### config.mk
export PLATFORM = ihp-sg13g2
export DESIGN_NAME = seven_seg_scanner
export DESIGN_NICKNAME = d
export VERILOG_FILES = /design/src/rtl/seven_seg_scanner.sv
export SDC_FILE = /design/constraint.sdc
export NUM_CORES = 1
export LEC_CHECK = 0
export BUFFER_PORTS_ARGS = -buffer_cell sg13g2_buf_2
export CAP_MARGIN = 40
export CORE_UTILIZATION = 50
export DETAILED_ROUTE_END_ITERATION = 8
export GPL_ROUTABILITY_DRIVEN = 0
export PLACE_DENSITY_LB_ADDON = 0.3
export SLEW_MARGIN = 15
export SYNTH_ARGS = -nofsm -noshare
export SYNTH_HDL_FRONTEND = slang
export SYNTH_SLANG_ARGS = --single-unit
### constraint.sdc
create_clock -name CLK100MHZ -period 2 [get_ports CLK100MHZ]
set_input_delay 0.1 -clock CLK100MHZ [delete_from_list [all_inputs] [get_ports CLK100MHZ]]
set_output_delay 0.1 -clock CLK100MHZ [all_outputs]
set_load 0.03 [all_outputs]
### src/rtl/seven_seg_scanner.sv
// seven_seg_scanner: 8-digit multiplexed seven-segment driver with tear-free double-buffered updates
module seven_seg_scanner #(
  parameter int REFRESH_CYCLES = 100000,
  parameter int BLANK_CYCLES   = 4,
  parameter int BLANK_LEADING  = 1
) (
  input  logic        CLK100MHZ,
  input  logic        CPU_RESETN,
  input  logic [31:0] data_in,
  input  logic [7:0]  dp_in,
  input  logic        data_valid,
  input  logic [7:0]  digit_en,
  output logic [7:0]  AN,
  output logic [6:0]  segment,
  output logic        dp,
  output logic        frame_done,
  output logic        update_ack
);
  localparam int CW = (REFRESH_CYCLES > 1) ? $clog2(REFRESH_CYCLES) : 1;
  localparam logic [CW-1:0] LAST = CW'(REFRESH_CYCLES - 1);
  localparam logic [CW-1:0] BL   = CW'(BLANK_CYCLES);
  localparam logic [0:0] S_BLANK = 1'b0;
  localparam logic [0:0] S_DRIVE = 1'b1;

  logic [CW-1:0] r_cnt;
  logic [2:0]    r_idx;
  logic [0:0]    r_state;
  logic [31:0]   r_pend;
  logic [7:0]    r_pend_dp;
  logic          r_pend_vld;
  logic [31:0]   r_sh;
  logic [7:0]    r_sh_dp;

  logic          w_wrap;
  logic          w_commit;
  logic [CW-1:0] w_cnt_nxt;
  logic [3:0]    w_nib;
  logic          w_lead;
  logic          w_on;
  logic [6:0]    w_seg;

  // slot timing, commit point and whether the current digit is actually lit
  always_comb begin
    w_wrap    = r_cnt == LAST;
    w_cnt_nxt = w_wrap ? '0 : r_cnt + 1'b1;
    w_commit  = w_wrap && r_idx == 3'd7;
    w_nib     = r_sh[{r_idx, 2'b00} +: 4];
    w_lead    = (BLANK_LEADING != 0) && r_idx != 3'd0 && (r_sh >> {r_idx, 2'b00}) == 32'd0;
    w_on      = r_state == S_DRIVE && digit_en[r_idx] && !w_lead;
  end

  // hex nibble to active-low {g,f,e,d,c,b,a}
  always_comb begin
    case (w_nib)
      4'h0: w_seg = 7'h40;
      4'h1: w_seg = 7'h79;
      4'h2: w_seg = 7'h24;
      4'h3: w_seg = 7'h30;
      4'h4: w_seg = 7'h19;
      4'h5: w_seg = 7'h12;
      4'h6: w_seg = 7'h02;
      4'h7: w_seg = 7'h78;
      4'h8: w_seg = 7'h00;
      4'h9: w_seg = 7'h10;
      4'hA: w_seg = 7'h08;
      4'hB: w_seg = 7'h03;
      4'hC: w_seg = 7'h46;
      4'hD: w_seg = 7'h21;
      4'hE: w_seg = 7'h06;
      default: w_seg = 7'h0E;
    endcase
  end

  // slot counter, digit scan index and blank/drive phase (phase tracks the next count)
  always_ff @(posedge CLK100MHZ or negedge CPU_RESETN) begin
    if (!CPU_RESETN) begin
      r_cnt   <= '0;
      r_idx   <= 3'd0;
      r_state <= S_BLANK;
    end else begin
      r_cnt   <= w_cnt_nxt;
      r_idx   <= w_wrap ? r_idx + 3'd1 : r_idx;
      r_state <= (w_cnt_nxt >= BL) ? S_DRIVE : S_BLANK;
    end
  end

  // pending capture; shadow only reloads at the frame boundary, taking the pre-strobe pending value
  always_ff @(posedge CLK100MHZ or negedge CPU_RESETN) begin
    if (!CPU_RESETN) begin
      r_pend     <= 32'd0;
      r_pend_dp  <= 8'd0;
      r_pend_vld <= 1'b0;
      r_sh       <= 32'd0;
      r_sh_dp    <= 8'd0;
    end else begin
      if (w_commit && r_pend_vld) begin
        r_sh       <= r_pend;
        r_sh_dp    <= r_pend_dp;
        r_pend_vld <= 1'b0;
      end
      if (data_valid) begin
        r_pend     <= data_in;
        r_pend_dp  <= dp_in;
        r_pend_vld <= 1'b1;
      end
    end
  end

  // registered display outputs and boundary pulses
  always_ff @(posedge CLK100MHZ or negedge CPU_RESETN) begin
    if (!CPU_RESETN) begin
      AN         <= 8'hFF;
      segment    <= 7'h7F;
      dp         <= 1'b1;
      frame_done <= 1'b0;
      update_ack <= 1'b0;
    end else begin
      AN         <= w_on ? ~(8'd1 << r_idx) : 8'hFF;
      segment    <= w_on ? w_seg : 7'h7F;
      dp         <= w_on ? ~r_sh_dp[r_idx] : 1'b1;
      frame_done <= w_commit;
      update_ack <= w_commit && r_pend_vld;
    end
  end
endmodule

==> impl_metrics.ini <==
[logic_synthesis]
avgSynthCellArea_um2 = 23.5
synth_cell_types = 35
ys_seq_area_frac = 0.582
synth_area_leaders = dfrbpq_1 58%, mux2_1 17%, mux4_1 3.4%
netlist_area_mm2 = 0.0101
yosysWarnings = 1
synth_top_area_frac = 0.582
ys.flop_type = dfrbpq_1
yosysTopAreaCell = dfrbpq_1
yosys_register_bits = 120
synthCells = 430
synth_fp_nets = 481

[timing]
clock_skew_ns = 0.00861
setup_slack_ns = 0.199
fanout_violations = 1
max_freq_mhz = 555
finalCritPeriodShare = 0.900
tightest_slew_ns = 0.278
period_needed_ns = 1.80
rsz0062_at_grt = no
slew_headroom = 0.889
fin_tns_setup_ns = 0
hold_viol_final = 0
setup_viol = 0
slew_violations = 0

[clock_tree]
clock_tree.root_cell = buf_8
cts_resized = 0
cts_buffers = 49
post-cts-setup-buffers = 0
cts.sinks = 120
clkTransAtPathRegs_ns = 0.02
cts_tree = built
htreeDepth = 5
cts_max_path_buffers = 3
clock_latency_ns = 0.37

[floorplanning]
die_area_mm2 = 0.0314
io_pins = 69
coreArea_mm2 = 0.0198
nWellTaps = 0
dieHeight_um = 177
rows = 37
start_util = 0.510
die_w_um = 177

[power]
power.switching_mw = 1.04
comb_power_share = 0.032
pwr-share-clk = 0.482
report.power.total_mw = 6.86
ir_drop_uv = 4370
switching_share = 0.152
leakagePower_nw = 547
power.density_mw_per_mm2 = 530
pwr-share-seq = 0.486
p_int_mw = 5.82

[place]
placedCellCount = 518
dp_hpwl_um = 11800
pre_cts_slack_ns = 0.237
port_buffers = 68

[global_routing]
grt.overflow.total = 0
grtUsageTotal = 0.0744
grt_pass1_vias = 4161
grt_max_degree = 17
grt_antenna_before_repair = 0
grt_pass1_wl_um = 26700

[detailed_routing]
viasPerCell = 6.13
wl_metal2_um = 9060
ant_nets = 0
wl_per_cell_um = 27.1
dr_wl_metal3_um = 7370
wirelength_um = 16800
initialDrtViolationCount = 110
vias = 3786
route.metal4.wl_um = 344
drc = 0
drtPass1Iterations = 4

[final_layout]
final_common_cell = dfrbpq_1
num_antenna_cells = 0
finalNonFillerCells = 618
most-common-layout-cells = 120 x dfrbpq_1, 94 x mux2_1, 74 x buf_2
ff_latch_area_mm2 = 0.00588
drive_gt1_frac = 0.215
fill_cells = 872
area_delta_synth_final_pct = 28.1
nNetsFinal = 663
multiInputGateArea_mm2 = 0.00369

[critical_path]
cp_max_fo = 8
arrival_ns = 2.04
critPathLaunchType = flip-flop
cp-end-kind = flip-flop
critical_path_class = reg2reg
required_ns = 2.24

[run]
drv_cap = 0

[hold_path]
min_path_type = in2reg

[outcome]
violations = fanout limit
run_status = finished, violations left
## what timing repair did
| item | 4_1_cts | 5_1_grt |
|---|---|---|
| endpoints found under the setup margin | 0 | 0 |
| endpoints found under the hold margin | 43 | 0 |
| hold buffers | 43 | 0 |
## path summary, 6_finish.rpt
path                             from          to  slack, ns  depth (start not counted)
max                          r_idx[1]  segment[3]       0.20                          8
min                        data_valid  r_pend[12]      0.008                          2
max reg2reg                  r_idx[1]  segment[3]       0.20                          8
min reg2reg                  r_cnt[1]    r_cnt[1]       0.29                          1
max in group asynchronous  CPU_RESETN       AN[2]       1.00                          5
min in group asynchronous  CPU_RESETN  r_pend[30]       0.36                          2
## through the flow
step	hold WS, ns	util	cell area [um2]
floorplan	0.186	-	10100
finish	0.00784	0.653	12900
CTS	0.00447	0.653	12900
detailed placement	0.273	0.540	10700
global placement	0.275	0.540	10700
global route	0.0128	0.653	12900
## synth_stat cells, drive strengths merged (7+ instances only)
| cell | count |
|---|---|
| nor2b | 7 |
| nand2 | 16 |
| xor2 | 7 |
| mux4 | 9 |
| and2 | 10 |
| xnor2 | 13 |
| nand3 | 7 |
| nor3 | 11 |
| inv | 23 |
| dfrbpq | 120 |
| nor2 | 19 |
| buf | 30 |
| nor4 | 11 |
| mux2 | 94 |
| o21ai | 11 |
## layout make-up
cell class,instances,share of cell area
Clock inverter,8,0.00337
Timing Repair Buffer,161,0.131
Multi-Input combinational cell,257,0.285
Sequential cell,120,0.454
Inverter,23,0.00967
Clock buffer,49,0.116
## per-layer routing
layer   track usage  share of wire
Metal4      0.00246          0.021
Metal3        0.115           0.44
Metal2        0.188           0.54
Metal5            0              0
## sequential cells by signal, summed over array words and instances (netlist names)
register / cells
r_pend_dp: 8
segment: 7
r_state: 1
r_idx: 3
r_cnt: 17
r_pend: 32
frame_done: 1
AN: 8
r_pend_vld: 1
r_sh_dp: 8
r_sh: 32
update_ack: 1
dp: 1
## power by group through the flow
stage,clock [mW],sequential (mW),combinational [mW]
after floorplan,0,3.35,0.0785
after global placement,0,3.36,0.159
after detailed placement,0,3.36,0.163
after CTS,3.33,3.34,0.216
after global routing,3.46,3.35,0.235
final,3.31,3.34,0.217
## cell families (layout without fill, tap and decap cells)
logic type | count (synthesis) | after routing | share of synthesized area
AND/OR/NAND/NOR | 108 | 108 | 0.107
XOR/XNOR | 20 | 20 | 0.0287
flip-flops | 120 | 120 | 0.582
AO/OA/AOI/OAI | 26 | 26 | 0.0271
multiplexers | 103 | 103 | 0.203
buffers and inverters | 53 | 241 | 0.0526
## critical path, cell delays in order, from the launching register on
cell and delay, ns:
dfrbpq_1 0.24, buf_1 0.21, mux2_1 0.21, mux4_1 0.27
nor3_1 0.16, nand3_1 0.15, o21ai_1 0.13, buf_1 0.21
nor4_1 0.09
Power figures use the tool's default switching activity.
